**src/rtl/pipelined_skip_addsub_pkg.sv**
```systemverilog
// Shared defaults and parameter legality check for the pipelined carry-skip
// adder/subtractor. Also intended for reuse by the multiplier partial-product adder.
package pipelined_skip_addsub_pkg;

   localparam int DEF_WIDTH = 128;
   localparam int DEF_K     = 16;
   localparam int DEF_BPS   = 2;

   // True when WIDTH splits into whole K-bit blocks and the block count splits
   // into whole stages of BPS blocks each.
   function automatic bit skip_params_ok(input int width, input int k, input int bps);
      bit ok;
      ok = 1'b1;
      if (k <= 0 || bps <= 0 || width <= 0) begin
         ok = 1'b0;
      end else if ((width % k) != 0) begin
         ok = 1'b0;
      end else if (((width / k) % bps) != 0) begin
         ok = 1'b0;
      end else begin
         ok = 1'b1;
      end
      return ok;
   endfunction

endpackage

```
**src/rtl/pipelined_skip_addsub_skip_block.sv**
```systemverilog
// K-bit carry-skip block: a ripple chain of full adders whose carry-out is
// bypassed straight from carry-in when every bit position propagates.
module skip_block #(
   parameter int K = 16
) (
   input  logic [K-1:0] a,
   input  logic [K-1:0] b,
   input  logic         cin,
   output logic [K-1:0] s,
   output logic         cout,
   output logic         p,
   output logic         c_msb
);

   logic [K:0] c_s;

   // Ripple chain: sum bits always come from here, never from the skip path.
   always_comb begin
      c_s    = '0;
      s      = '0;
      c_s[0] = cin;
      for (int i = 0; i < K; i++) begin
         s[i]       = a[i] ^ b[i] ^ c_s[i];
         c_s[i + 1] = (a[i] & b[i]) | (c_s[i] & (a[i] ^ b[i]));
      end
   end

   // Whole-block propagate selects the skip path for the carry.
   assign p     = &(a ^ b);
   assign cout  = p ? cin : c_s[K];
   assign c_msb = c_s[K-1];

endmodule

```
**src/rtl/pipelined_skip_addsub.sv**
```systemverilog
// Pipelined carry-skip adder/subtractor. Each stage resolves BPS skip blocks
// and registers the running carry, partial sum and operands. All stages move
// together on a single global advance, so a stalled output freezes the chain.
module pipelined_skip_addsub
   import pipelined_skip_addsub_pkg::*;
#(
   parameter int WIDTH = DEF_WIDTH,
   parameter int K     = DEF_K,
   parameter int BPS   = DEF_BPS
) (
   input  logic             clk,
   input  logic             rst_n,
   input  logic             in_valid,
   output logic             in_ready,
   input  logic [WIDTH-1:0] in_a,
   input  logic [WIDTH-1:0] in_b,
   input  logic             in_sub,
   output logic             out_valid,
   input  logic             out_ready,
   output logic [WIDTH-1:0] out_sum,
   output logic             out_cout,
   output logic             out_ovf
);

   localparam int NB = WIDTH / K;
   localparam int NS = NB / BPS;
   localparam int SW = BPS * K;

   if (!skip_params_ok(WIDTH, K, BPS)) begin : g_bad_params
      $error("pipelined_skip_addsub: WIDTH must be a multiple of K and WIDTH/K a multiple of BPS");
   end

   // Per-stage inputs: index 0 is the live input beat, index j>0 is the
   // register bank written by stage j-1.
   logic [NS-1:0][WIDTH-1:0] opa_s;
   logic [NS-1:0][WIDTH-1:0] opb_s;
   logic [NS-1:0][WIDTH-1:0] psum_s;
   logic [NS-1:0]            cin_s;
   logic [NS-1:0]            vin_s;
   // Per-stage combinational results.
   logic [NS-1:0][WIDTH-1:0] sum_d_s;
   logic [NS-1:0]            cout_d_s;
   logic                     cmsb_s;

   logic             adv_s;
   logic             out_valid_q;
   logic [WIDTH-1:0] out_sum_q;
   logic             out_cout_q;
   logic             out_ovf_q;

   // One advance for the whole chain; depends only on the output side.
   assign adv_s    = !out_valid_q || out_ready;
   assign in_ready = adv_s;

   // Subtraction is A + ~B + 1: invert B and inject the 1 as carry-in.
   assign opa_s[0]  = in_a;
   assign opb_s[0]  = in_sub ? ~in_b : in_b;
   assign psum_s[0] = '0;
   assign cin_s[0]  = in_sub;
   assign vin_s[0]  = in_valid;

   for (genvar j = 0; j < NS; j++) begin : g_stage
      logic [BPS:0]       bc_s;
      logic [SW-1:0]      ssum_s;
      logic [BPS-1:0]     bp_s;
      logic [BPS-1:0]     bm_s;
      logic [WIDTH-1:0]   sd_s;

      assign bc_s[0] = cin_s[j];

      for (genvar b = 0; b < BPS; b++) begin : g_blk
         skip_block #(.K(K)) u_blk (
            .a     (opa_s[j][(j*BPS + b)*K +: K]),
            .b     (opb_s[j][(j*BPS + b)*K +: K]),
            .cin   (bc_s[b]),
            .s     (ssum_s[b*K +: K]),
            .cout  (bc_s[b + 1]),
            .p     (bp_s[b]),
            .c_msb (bm_s[b])
         );
      end

      // Splice this stage's freshly resolved sum bits into the partial sum.
      always_comb begin
         sd_s               = psum_s[j];
         sd_s[j*SW +: SW]   = ssum_s;
      end

      assign sum_d_s[j]  = sd_s;
      assign cout_d_s[j] = bc_s[BPS];

      if (j == NS - 1) begin : g_last
         assign cmsb_s = bm_s[BPS-1];
      end else begin : g_reg
         logic [WIDTH-1:0] a_q;
         logic [WIDTH-1:0] b_q;
         logic [WIDTH-1:0] sum_q;
         logic             c_q;
         logic             v_q;

         // Inter-stage register: captures on advance, holds (bubbles included) otherwise.
         always_ff @(posedge clk or negedge rst_n) begin
            if (!rst_n) begin
               a_q   <= '0;
               b_q   <= '0;
               sum_q <= '0;
               c_q   <= 1'b0;
               v_q   <= 1'b0;
            end else if (adv_s) begin
               a_q   <= opa_s[j];
               b_q   <= opb_s[j];
               sum_q <= sd_s;
               c_q   <= bc_s[BPS];
               v_q   <= vin_s[j];
            end
         end

         assign opa_s[j+1]  = a_q;
         assign opb_s[j+1]  = b_q;
         assign psum_s[j+1] = sum_q;
         assign cin_s[j+1]  = c_q;
         assign vin_s[j+1]  = v_q;
      end
   end

   // Output register: final sum, carry and overflow, frozen while stalled.
   always_ff @(posedge clk or negedge rst_n) begin
      if (!rst_n) begin
         out_valid_q <= 1'b0;
         out_sum_q   <= '0;
         out_cout_q  <= 1'b0;
         out_ovf_q   <= 1'b0;
      end else if (adv_s) begin
         out_valid_q <= vin_s[NS-1];
         out_sum_q   <= sum_d_s[NS-1];
         out_cout_q  <= cout_d_s[NS-1];
         out_ovf_q   <= cmsb_s ^ cout_d_s[NS-1];
      end
   end

   assign out_valid = out_valid_q;
   assign out_sum   = out_sum_q;
   assign out_cout  = out_cout_q;
   assign out_ovf   = out_ovf_q;

endmodule

```
**config.mk**
```make
export PLATFORM = asap7
export DESIGN_NAME = pipelined_skip_addsub
export DESIGN_NICKNAME = d
export VERILOG_FILES = /design/src/rtl/pipelined_skip_addsub_pkg.sv /design/src/rtl/pipelined_skip_addsub_skip_block.sv /design/src/rtl/pipelined_skip_addsub.sv
export SDC_FILE = /design/constraint.sdc
export NUM_CORES = 2
export LEC_CHECK = 0
export BUFFER_PORTS_ARGS = -buffer_cell BUFx2_ASAP7_75t_R
export CORE_MARGIN = 1
export CORE_UTILIZATION = 40
export CORNER = WC
export DETAILED_ROUTE_END_ITERATION = 8
export PLACE_DENSITY_LB_ADDON = 0.05
export SYNTH_ARGS = -nofsm -noshare
export SYNTH_HDL_FRONTEND = slang
export SYNTH_SLANG_ARGS = --single-unit
```
**constraint.sdc**
```tcl
# times in ps, capacitances in fF
create_clock -name clk -period 3820 [get_ports clk]
set_input_delay 1146 -clock clk [delete_from_list [all_inputs] [get_ports clk]]
set_output_delay 1146 -clock clk [all_outputs]
set_load 2 [all_outputs]
```
**asap7_excerpts/config.mk**
```make
# Excerpt of asap7/config.mk
# A value set with ?= is a default, which the design's own settings replace.
export DONT_USE_CELLS          = *x1p*_ASAP7* *xp*_ASAP7*
export DONT_USE_CELLS          += SDF* ICG*
export MIN_ROUTING_LAYER       ?= M2
export MIN_CLK_ROUTING_LAYER   ?= M4
export MAX_ROUTING_LAYER       ?= M7
```
**asap7_excerpts/tech.lef**
```lef
# Excerpt of asap7/lef/asap7_tech_1x_201209.lef
LAYER M1
  TYPE ROUTING ;
  DIRECTION VERTICAL ;
  PITCH 0.036 ;
  WIDTH 0.018 ;
END M1
LAYER M2
  TYPE ROUTING ;
  DIRECTION HORIZONTAL ;
  WIDTH 0.018 ;
  PITCH 0.045 0.036 ;
END M2
LAYER M3
  TYPE ROUTING ;
  DIRECTION VERTICAL ;
  PITCH 0.036 ;
  WIDTH 0.018 ;
END M3
LAYER M4
  TYPE ROUTING ;
  DIRECTION HORIZONTAL ;
  PITCH 0.048 ;
  WIDTH 0.024 ;
END M4
LAYER M5
  TYPE ROUTING ;
  DIRECTION VERTICAL ;
  PITCH 0.048 ;
  WIDTH 0.024 ;
END M5
LAYER M6
  TYPE ROUTING ;
  DIRECTION HORIZONTAL ;
  PITCH 0.064 ;
  WIDTH 0.032 ;
END M6
LAYER M7
  TYPE ROUTING ;
  DIRECTION VERTICAL ;
  PITCH 0.064 ;
  WIDTH 0.032 ;
  TYPE ROUTING ;
  DIRECTION VERTICAL ;
END M7
# Excerpt of asap7/lef/asap7sc7p5t_28_R_1x_220121a.lef
SITE asap7sc7p5t
  CLASS CORE ;
  SIZE 0.054 BY 0.270 ;
END asap7sc7p5t
```
**asap7_excerpts/setRC.tcl**
```tcl
# Excerpt of asap7/setRC.tcl
# Resistance in kohm and capacitance in fF, per um of wire. Final timing uses extracted values instead.
set_layer_rc -layer M2 -resistance 4.62311E-02 -capacitance 1.84542E-01
set_layer_rc -layer M3 -resistance 3.63251E-02 -capacitance 1.53955E-01
set_layer_rc -layer M4 -resistance 2.03083E-02 -capacitance 1.89434E-01
set_layer_rc -layer M5 -resistance 1.93005E-02 -capacitance 1.71593E-01
set_layer_rc -layer M6 -resistance 1.18619E-02 -capacitance 1.76146E-01
set_layer_rc -layer M7 -resistance 1.25311E-02 -capacitance 1.47030E-01
set_wire_rc -signal -resistance 3.23151E-02 -capacitance 1.73323E-01
set_wire_rc -clock -resistance 5.13971E-02 -capacitance 1.44549E-01
```
**asap7_excerpts/cells.lib**
```liberty
/* Parts of the Liberty data used for synthesis and timing (excerpt, values as in the source). It
   holds, for a selection of cell families, the type with the most instances after synthesis. Some
   cells of the worst setup path after layout are included. Some of that path's arcs have their
   delay table, in full. Where several tables fit an arc's edges, the slowest sets its delay; tables
   that set no delay on this path are left out. The other tables are samples, cut to their first
   index points. All files have the units and conditions of the first. Other cells, attributes and
   tables are omitted. */
/* asap7/lib/NLDM/asap7sc7p5t_AO_RVT_SS_nldm_211120.lib.gz */
library (asap7sc7p5t_AO_RVT_SS_nldm_211120) {
  delay_model : table_lookup;
  capacitive_load_unit (1,ff);
  leakage_power_unit : "1pW";
  time_unit : "1ps";
  voltage_unit : "1V";
  input_threshold_pct_fall : 50;
  input_threshold_pct_rise : 50;
  nom_temperature : 100;
  nom_voltage : 0.63;
  output_threshold_pct_fall : 50;
  output_threshold_pct_rise : 50;
  slew_lower_threshold_pct_fall : 10;
  slew_lower_threshold_pct_rise : 10;
  slew_upper_threshold_pct_fall : 90;
  slew_upper_threshold_pct_rise : 90;
  operating_conditions (PVT_0P63V_100C) {
    process : 1;
    temperature : 100;
    voltage : 0.63;
  }
  cell (AOI21x1_ASAP7_75t_R) {
    area : 0.11664;
    leakage_power () {
      value : 1808.77;
    }
    pin (Y) {
      direction : output;
      function : "(!A1 * !B) + (!A2 * !B)";
    }
    pin (A1) {
      direction : input;
      capacitance : 1.02945;
      rise_capacitance : 1.02081;
      fall_capacitance : 1.02945;
    }
    pin (A2) {
      direction : input;
      capacitance : 0.885352;
      rise_capacitance : 0.885352;
      fall_capacitance : 0.883103;
    }
    pin (B) {
      direction : input;
      capacitance : 1.06635;
      rise_capacitance : 1.06635;
      fall_capacitance : 1.06424;
    }
  }
}
/* asap7/lib/NLDM/asap7sc7p5t_INVBUF_RVT_SS_nldm_220122.lib.gz */
library (asap7sc7p5t_INVBUF_RVT_SS_nldm_211120) {
  lu_table_template (delay_template_7x7_x1) {
    variable_1 : input_net_transition;
    variable_2 : total_output_net_capacitance;
  }
  cell (BUFx2_ASAP7_75t_R) {
    area : 0.0729;
    leakage_power () {
      value : 1885.9;
    }
    pin (Y) {
      direction : output;
      function : "A";
    }
    pin (A) {
      direction : input;
      capacitance : 0.5065;
      rise_capacitance : 0.5065;
      fall_capacitance : 0.506375;
    }
  }
  cell (INVx1_ASAP7_75t_R) {
    area : 0.04374;
    leakage_power () {
      value : 707.158;
    }
    pin (Y) {
      direction : output;
      function : "!A";
      timing () {
        related_pin : "A";
        timing_sense : negative_unate;
        timing_type : combinational;
        cell_fall (delay_template_7x7_x1) {
          index_1 ("5, 10, 20, 40, 80, 160, 320");
          index_2 ("0.72, 1.44, 2.88, 5.76, 11.52, 23.04, 46.08");
          values ( \
            "8.10077, 11.6397, 18.61, 32.5206, 60.4052, 116.053, 227.272", \
            "10.0385, 13.475, 20.5114, 34.4091, 62.2385, 117.783, 229.035", \
            "13.3213, 17.2632, 24.2587, 38.2193, 66.037, 121.527, 232.688", \
            "17.9629, 23.5335, 31.9242, 45.8725, 73.6283, 129.002, 240.03", \
            "24.2246, 32.2549, 44.0278, 61.344, 89.3587, 144.255, 254.776", \
            "32.7812, 43.8698, 60.0924, 84.6722, 119.795, 176.055, 286.655", \
            "43.8774, 59.4999, 82.2933, 116.631, 166.354, 236.966, 349.355" \
          );
        }
      }
    }
    pin (A) {
      direction : input;
      capacitance : 0.578766;
      rise_capacitance : 0.578766;
      fall_capacitance : 0.578112;
    }
  }
}
/* asap7/lib/NLDM/asap7sc7p5t_OA_RVT_SS_nldm_211120.lib.gz */
library (asap7sc7p5t_OA_RVT_SS_nldm_211120) {
  cell (OA21x2_ASAP7_75t_R) {
    area : 0.10206;
    leakage_power () {
      value : 2495.68;
    }
    pin (Y) {
      direction : output;
      function : "(A1 * B) + (A2 * B)";
    }
    pin (A1) {
      direction : input;
      capacitance : 0.513005;
      rise_capacitance : 0.508331;
      fall_capacitance : 0.513005;
    }
    pin (A2) {
      direction : input;
      capacitance : 0.542924;
      rise_capacitance : 0.542924;
      fall_capacitance : 0.542145;
    }
    pin (B) {
      direction : input;
      capacitance : 0.531608;
      rise_capacitance : 0.531608;
      fall_capacitance : 0.525547;
    }
  }
}
/* asap7/lib/NLDM/asap7sc7p5t_SEQ_RVT_SS_nldm_220123.lib */
library (asap7sc7p5t_SEQ_RVT_SS_nldm_220123) {
  power_lut_template (passive_power_template_7x1) {
    variable_1 : input_transition_time;
  }
  cell (DFFASRHQNx1_ASAP7_75t_R) {
    area : 0.37908;
    leakage_power () {
      value : 4004.39;
    }
    pin (QN) {
      direction : output;
      function : "IQN";
    }
    pin (CLK) {
      direction : input;
      capacitance : 0.433982;
      rise_capacitance : 0.433982;
      fall_capacitance : 0.433396;
      internal_power () {
        when : "(!D * !RESETN * !SETN * !QN)";
        rise_power (passive_power_template_7x1) {
          index_1 ("5, 10");
          values ( \
            "0.212268, 0.210696" \
          );
        }
      }
    }
    pin (D) {
      direction : input;
      capacitance : 0.527811;
      rise_capacitance : 0.527811;
      fall_capacitance : 0.521693;
    }
    pin (RESETN) {
      direction : input;
      capacitance : 0.704025;
      rise_capacitance : 0.704025;
      fall_capacitance : 0.701066;
    }
    pin (SETN) {
      direction : input;
      capacitance : 1.02641;
      rise_capacitance : 1.02641;
      fall_capacitance : 1.0259;
    }
    ff (IQN,IQNN) {
      clear : "!SETN";
      clocked_on : "CLK";
      next_state : "!D";
      preset : "!RESETN";
    }
  }
}
/* asap7/lib/NLDM/asap7sc7p5t_SIMPLE_RVT_SS_nldm_211120.lib.gz */
library (asap7sc7p5t_SIMPLE_RVT_SS_nldm_211120) {
  lu_table_template (delay_template_7x7_x1) {
    variable_1 : input_net_transition;
    variable_2 : total_output_net_capacitance;
  }
  cell (FAx1_ASAP7_75t_R) {
    area : 0.20412;
    pin (CON) {
      direction : output;
      function : "(!A * !B) + (!A * !CI) + (!B * !CI)";
      timing () {
        related_pin : "B";
        timing_sense : negative_unate;
        timing_type : combinational;
        when : "(A * !CI)";
        cell_fall (delay_template_7x7_x1) {
          index_1 ("5, 10, 20, 40, 80, 160, 320");
          index_2 ("0.72, 1.44, 2.88, 5.76, 11.52, 23.04, 46.08");
          values ( \
            "22.4588, 28.977, 41.7953, 67.0222, 117.273, 217.673, 418.166", \
            "23.9344, 30.4979, 43.3284, 68.6762, 118.922, 219.25, 419.822", \
            "27.1778, 33.797, 46.5615, 71.9122, 122.16, 222.552, 423.086", \
            "33.8558, 40.5601, 53.4669, 78.4952, 128.978, 229.143, 429.598", \
            "44.6751, 53.2477, 67.4254, 92.7212, 143.199, 243.476, 443.28", \
            "59.0728, 70.7241, 89.9489, 120.46, 170.88, 270.943, 471.08", \
            "78.7214, 94.3985, 120.007, 161.553, 225.56, 325.76, 524.964" \
          );
        }
      }
    }
    pin (SN) {
      direction : output;
      function : "(A * B * !CI) + (A * !B * CI) + (!A * B * CI) + (!A * !B * !CI)";
    }
    pin (A) {
      direction : input;
      capacitance : 1.68142;
      rise_capacitance : 1.68142;
      fall_capacitance : 1.67812;
    }
    pin (B) {
      direction : input;
      capacitance : 1.83977;
      rise_capacitance : 1.83875;
      fall_capacitance : 1.83977;
    }
    pin (CI) {
      direction : input;
      capacitance : 1.3961;
      rise_capacitance : 1.3915;
      fall_capacitance : 1.3961;
    }
  }
}
```
# After elaboration in Yosys (flattened, before gate mapping)
# Index checks and enable logic that the tools add are counted.
[word_totals]
in_bits = 261
regBits = 1097
out_inout_bits = 132
[op_classes]
reduce_logical = 10
bitwise_logic = 650
n_mux = 9
[ops]
columns = ["cell", "count"]
rows = [
  ["1-bit XOR", 257],
  ["1-bit bitwise AND", 256],
  ["128-bit 2-to-1 mux", 1],
  ["128-bit inverter", 1],
  ["1-bit OR", 128],
  ["16-bit AND reduction", 8],
  ["16-bit XOR", 8],
  ["1-bit 2-to-1 mux", 8],
  ["1-bit zero test", 1],
  ["1-bit logical OR", 1],
]

# Longest topological paths before layout
[logic_depth]
word_depth = 69
ltp_mapped = 66
mapped_depth_nobuf = 66

# Cells and area by module
# Synthesis repeated with hierarchy kept, for this count alone.
[unflattened]
cells_unflattened = 3559
hier_area_um2 = 547.683
[by_module_without_submodules]
columns = ["module", "cells_per_inst", "n_inst", "area_per_inst_um2"]
rows = [
  ["pipelined_skip_addsub", 3007, 1, 485.164],
  ["skip_block", 69, 8, 7.815],
]

# Worst setup path after synthesis
# OpenSTA, ideal clock, no wires.
[synth_path]
path_type = "input to register"
from = "in in_sub"
to = "reg g_stage[0].g_reg.sum_q[31]"
setup_slack_ps = 541.8
path_stages = 65
required_ps = 3785.2
t_arrival_ps = 3243.4
path_cell_list = "BUFx2 -> BUFx2 -> INVx1 -> OA21x2 -> FAx1 -> FAx1 -> INVx1 -> FAx1 -> INVx1 -> FAx1 -> INVx1 -> FAx1 -> INVx1 -> FAx1 -> INVx1 -> FAx1 -> INVx1 -> FAx1 -> [29 not listed] -> FAx1 -> INVx1 -> FAx1 -> INVx1 -> FAx1 -> INVx1 -> FAx1 -> INVx1 -> FAx1 -> INVx1 -> FAx1 -> INVx1 -> FAx1 -> INVx1 -> FAx1 -> FAx1 -> OA21x2 -> AO21x1"
[synth_via]
elab_chain_len = 66
word_cells_on_any_way = 130
cone_classes = "mux: 2; bitwise: 127; reduce/logical: 1"
[synth_rtl]
columns = ["element", "line", "source"]
rows = [
  ["start, declared", "pipelined_skip_addsub.sv:17", "input logic in_sub,"],
  ["128-bit 2-to-1 mux", "pipelined_skip_addsub.sv:57", "assign opb_s[0] = in_sub ? ~in_b : in_b;"],
  ["1-bit XOR", "pipelined_skip_addsub_skip_block.sv:24", "c_s[i + 1] = (a[i] & b[i]) | (c_s[i] & (a[i] ^ b[i]));"],
  ["1-bit bitwise AND", "pipelined_skip_addsub_skip_block.sv:24", ""],
  ["1-bit OR", "pipelined_skip_addsub_skip_block.sv:24", ""],
  ["1-bit bitwise AND", "pipelined_skip_addsub_skip_block.sv:24", ""],
  ["1-bit OR", "pipelined_skip_addsub_skip_block.sv:24", ""],
  ["1-bit bitwise AND", "pipelined_skip_addsub_skip_block.sv:24", ""],
  ["1-bit OR", "pipelined_skip_addsub_skip_block.sv:24", ""],
  ["[51 not listed]", "n/a", ""],
  ["1-bit bitwise AND", "pipelined_skip_addsub_skip_block.sv:24", ""],
  ["1-bit OR", "pipelined_skip_addsub_skip_block.sv:24", ""],
  ["1-bit bitwise AND", "pipelined_skip_addsub_skip_block.sv:24", ""],
  ["1-bit OR", "pipelined_skip_addsub_skip_block.sv:24", ""],
  ["1-bit bitwise AND", "pipelined_skip_addsub_skip_block.sv:24", ""],
  ["1-bit OR", "pipelined_skip_addsub_skip_block.sv:24", ""],
  ["1-bit XOR *", "pipelined_skip_addsub_skip_block.sv:23", "s[i] = a[i] ^ b[i] ^ c_s[i];"],
  ["via g_stage[0].g_blk[1].u_blk.s[15]", "pipelined_skip_addsub_skip_block.sv:9", "output logic [K-1:0] s,"],
  ["end signal, assigned", "pipelined_skip_addsub.sv:112", "sum_q <= sd_s;"],
  ["end, declared", "pipelined_skip_addsub.sv:97", "logic [WIDTH-1:0] sum_q;"],
]
# The timed path passes the listed nets; every way through them passes the cells marked *.
# A chain may end at the register's enable or synchronous reset.

# Final worst setup path
# Ends and elaborated chain as after synthesis.

# The excerpt's cells in the synthesized netlist
[synth_cell_usage]
columns = ["cell_type", "count", "total_area_um2"]
rows = [
  ["DFFASRHQNx1", 713, 270.284],
  ["OA21x2", 615, 62.767],
  ["INVx1", 512, 22.395],
  ["AOI21x1", 259, 30.210],
  ["BUFx2", 156, 11.372],
  ["FAx1", 127, 25.923],
  ["types not in the excerpt (13)", 780, 90.309],
  ["all cells", 3162, 513.260],
]

# Worst setup path after layout, arc by arc
# Loads are pin plus wire capacitance. Wire resistance can move a delay away from a plain table lookup.
[layout_launch]
path_type = "input to register"
port_arrival_ps = 1146.0
[layout_path_arcs]
columns = ["cell_type", "pins", "edge_in_out", "input_wire_delay_ps", "in_slew_ps", "fanout", "load_fF", "cell_delay_ps"]
rows = [
  ["BUFx8", "A -> Y", "fall -> fall", 0.1, 0.2, 15, 19.87, 43.6],
  ["INVx1", "A -> Y", "fall -> rise", 14.9, 62.1, 1, 0.53, 21.6],
  ["OA21x2", "A1 -> Y", "rise -> rise", 0.0, 25.3, 1, 1.99, 39.0],
  ["FAx1", "B -> CON", "rise -> fall", 0.2, 23.1, 1, 1.43, 34.8],
  ["FAx1", "CI -> CON", "fall -> rise", 0.1, 46.1, 1, 0.65, 38.9],
  ["INVx1", "A -> Y", "rise -> fall", 0.0, 57.9, 1, 1.48, 27.7],
  ["FAx1", "CI -> CON", "fall -> rise", 0.1, 29.1, 1, 0.69, 34.4],
  ["INVx1", "A -> Y", "rise -> fall", 0.1, 54.7, 1, 1.51, 27.2],
  ["FAx1", "CI -> CON", "fall -> rise", 0.2, 28.7, 1, 0.68, 34.2],
  ["INVx1", "A -> Y", "rise -> fall", 0.0, 54.4, 1, 1.48, 26.9],
  ["FAx1", "CI -> CON", "fall -> rise", 0.1, 28.2, 1, 0.74, 34.7],
  ["INVx1", "A -> Y", "rise -> fall", 0.1, 55.5, 1, 1.44, 26.8],
  ["[41 not listed]", "n/a", "n/a", "n/a", "n/a", "n/a", "n/a", "n/a"],
  ["INVx1", "A -> Y", "rise -> fall", 0.0, 53.7, 1, 1.88, 29.4],
  ["FAx1", "B -> CON", "fall -> rise", 0.1, 32.2, 1, 0.65, 37.9],
  ["INVx1", "A -> Y", "rise -> fall", 0.0, 53.6, 1, 1.87, 29.3],
  ["FAx1", "B -> CON", "fall -> rise", 0.0, 32.0, 1, 0.63, 37.7],
  ["INVx1", "A -> Y", "rise -> fall", 0.0, 53.2, 1, 1.87, 29.2],
  ["FAx1", "B -> CON", "fall -> rise", 0.0, 31.9, 1, 0.61, 37.4],
  ["INVx1", "A -> Y", "rise -> fall", 0.0, 52.8, 1, 1.88, 29.2],
  ["FAx1", "B -> CON", "fall -> rise", 0.1, 32.0, 1, 1.82, 53.3],
  ["FAx1", "CI -> CON", "rise -> fall", 0.4, 82.5, 1, 0.70, 42.0],
  ["FAx1", "CON -> SN", "fall -> rise", 0.0, 47.6, 1, 0.66, 28.7],
  ["OA21x2", "B -> Y", "rise -> rise", 0.1, 58.7, 1, 0.59, 40.6],
  ["AO21x1", "B -> Y", "rise -> rise", 0.0, 20.9, 1, 0.56, 24.2],
]
[layout_path_end]
t_arrival_ps = 3312.5
required_ps = 3922.0
setup_slack_ps = 609.5

==> results.py <==
metrics = {
    "placement": {
        "detailed_place_hpwl_um": 6960,
        "dpl_worst_slack_ps": 442,
        "dp_cells": 4397,
        "port_buffers": 392,
        "gp_congestion": 0.542,
    },
    "floorplan": {
        "die_h_um": 37.8,
        "rows": 132,
        "io_pins": 393,
        "die_w_um": 37.8,
        "die_area_mm2": 0.00143,
        "core_mm2": 0.00127,
        "start_util_pct": 40.3,
    },
    "clock_tree": {
        "clk_pin_slew_ps": 23,
        "ctsHtreeMaxLevel": 2,
        "cts_setup_buffers": 0,
        "max-clock-path-buffers": 3,
        "cts_buffers": 44,
        "ctsHoldBuffers": 0,
        "cts_root_buffer": "BUFx8",
        "clock-sinks": 713,
        "cts-resized-gates": 0,
        "cts_tree": "built",
        "clk_latency_ps": 143,
    },
    "yosys": {
        "syn_inst": 3162,
        "yosysWarnings": 1,
        "syn_avg_cell_area_um2": 0.162,
        "synth_area_um2": 513,
        "yosysSeqAreaShare_pct": 52.7,
        "yosysUniqueCellTypes": 19,
        "yosys_register_bits": 713,
    },
    "sta": {
        "setup_ws_ps": 610,
        "worstMarginPinSlew_ps": 265,
        "hold_violations": 0,
        "relSlewSlack_pct": 17.3,
        "finalSetupViolCount": 0,
        "max_freq_ghz": 0.311,
        "fin_crit_sh_pct": 84.0,
        "setup_tns_ps": 0,
        "clock_skew_ps": 14.6,
        "min_period_ps": 3210,
        "finalMaxSlewViolations": 0,
        "rsz0062_at_grt": "false",
    },
    "routing": {
        "antenna_left": 0,
        "route.m4.wl_um": 822,
        "drc": 0,
        "num_vias": 31433,
        "top_layer": "M5",
        "wire_per_inst_um": 2.37,
        "drt_first_pass_iters": 4,
        "wl_m3_um": 4980,
        "viasPerCell": 7.02,
        "drtIter0Drc": 827,
        "m2_length_um": 4490,
        "routed_wl_um": 10600,
    },
    "pwr": {
        "ir_drop_mv": 0.438,
        "power_leakage_nw": 4790,
        "p_per_area_mw_per_mm2": 1430,
        "fin_total_pwr_mw": 0.835,
    },
    "job": {
        "maxCapViolations": 0,
    },
    "hold_path": {
        "hold_end": "g_stage[1].g_reg.sum_q[44]",
        "min_path_type": "reg -> reg",
        "holdCritStartpoint": "g_stage[1].g_reg.sum_q[44]",
        "hold_depth": 1,
    },
    "setup_path": {
        "slowest_delay_ps": 71,
        "ff2ff_path_depth": 65,
        "crit_type": "in -> reg",
        "path_max_fanout": 15,
        "start_kind": "input pin",
        "crit_top_cell": "FAx1",
        "worstPathRequired_ps": 3922,
        "arrival_ps": 3313,
        "timing.rr.end": "out_sum[127]",
        "r2r_start": "g_stage[2].g_reg.b_q[96]",
        "rrSetupSlack_ps": 1590,
        "endpoint_kind": "flip-flop",
        "crit_path_top_delay_cell": "FAx1",
    },
    "grt": {
        "grt_pass1_wl_um": 16600,
        "grt_max_degree": 86,
        "grt_usage_pct": 8.88,
        "overflow": 0,
        "grt_pass1_vias": 28966,
    },
    "final_layout": {
        "fin_nets": 4500,
        "n_fill_cell": 6830,
        "drive_gt1_share_pct": 30.6,
        "final_cell_mix": "DFFASRHQNx1 (713), TIEHIx1 (713), OA21x2 (615)",
        "diodes": 0,
        "fin_cells": 4475,
        "area_growth_pct": 14.0,
    },
    "run_status": {
        "status": "finished, final reports clean",
    },
}
==> metal layers <==
metal | vias to the layer above | GRT usage, %
M3 | 1251 | 16.8
M7 | - | 0
M4 | 294 | 2.30
M5 | 0 | 1.77
M2 | 18778 | 23.1
M1 | 11110 | -
M6 | 0 | 0
==> cell type report <==
cell class / count / area [um^2] / share of cell area [%]
well taps: 331 / 9.65 / 1.65
clock inverters: 7 / 0.802 / 0.137
inverters: 513 / 22.5 / 3.85
tie cells: 713 / 31.2 / 5.33
repair buffers: 443 / 34.6 / 5.91
flip-flops and latches: 713 / 270 / 46.2
multi-input cells: 1684 / 198 / 33.9
clock buffers: 71 / 17.7 / 3.02
==> logic make-up (layout without fill, tap and decap cells) <==
| group | after synthesis | count (layout) | synth area share [%] |
|---|---|---|---|
| other | 1 | 713 | 0.00852 |
| AOI/OAI and AO/OA | 1327 | 1327 | 27.8 |
| adders and majority gates | 127 | 127 | 5.05 |
| xor gates and xnor gates | 129 | 129 | 4.03 |
| DFF | 713 | 713 | 52.7 |
| and+or+nand+nor | 101 | 101 | 1.73 |
| buffers and inverters | 764 | 1034 | 8.69 |
==> how the worst max path moves through the flow <==
stage          startpoint                         end  slack, ps
2_1_floorplan      in_sub  g_stage[0].g_reg.sum_q[31]        542
3_3_place_gp       in_sub  g_stage[0].g_reg.sum_q[31]        449
3_5_place_dp       in_sub  g_stage[0].g_reg.sum_q[31]        442
4_1_cts            in_sub  g_stage[0].g_reg.sum_q[31]        585
5_1_grt            in_sub  g_stage[0].g_reg.sum_q[31]        466
6_report           in_sub  g_stage[0].g_reg.sum_q[31]        610
==> critical path, delay by kind of cell <==
family | cells | cell delay (ps)
fa+ha+maj | 31 | 1175
buf+inv | 30 | 868
compound gates | 3 | 104
==> registers in the layout, indices dropped and copies added (netlist names) <==
name                 cells
g_stage.g_reg.c_q        3
out_valid                1
g_stage.g_reg.a_q      192
g_stage.g_reg.v_q        3
out_ovf                  1
out_sum                128
g_stage.g_reg.b_q      192
g_stage.g_reg.sum_q    192
out_cout                 1
==> through the flow <==
| step | utilization, % | instance area (um^2) | hold slack [ps] |
|---|---|---|---|
| 2_1_floorplan | - | 544 | 80.4 |
| 3_3_place_gp | 44.5 | 567 | 83.1 |
| 3_5_place_dp | 44.5 | 567 | 83.8 |
| 4_1_cts | 45.9 | 585 | 83.6 |
| 5_1_grt | 45.9 | 585 | 84.4 |
| 6_report | 45.9 | 585 | 82.3 |
==> synthesized netlist by cell type, drive strengths merged <==
library cell	count	area [um^2]
DFFASRHQN	713	270
AOI21	259	30.2
NAND2	2	0.175
OA21	615	62.8
XOR2	29	4.65
AO21	103	9.01
INV	513	22.5
NOR2	1	0.146
BUF	251	22.2
FA	127	25.9
OAI21	350	40.8
OR3	98	8.57
TIEHI	1	0.0437
XNOR2	100	16.0
==> where the power goes <==
group / internal, mW / leakage, nW / total, mW / switching [mW]
registers: 0.288 / 1830 / 0.335 / 0.0448
logic: 0.169 / 2570 / 0.363 / 0.191
clock network: 0.0757 / 383 / 0.138 / 0.0618
Power figures use the tool's default switching activity.
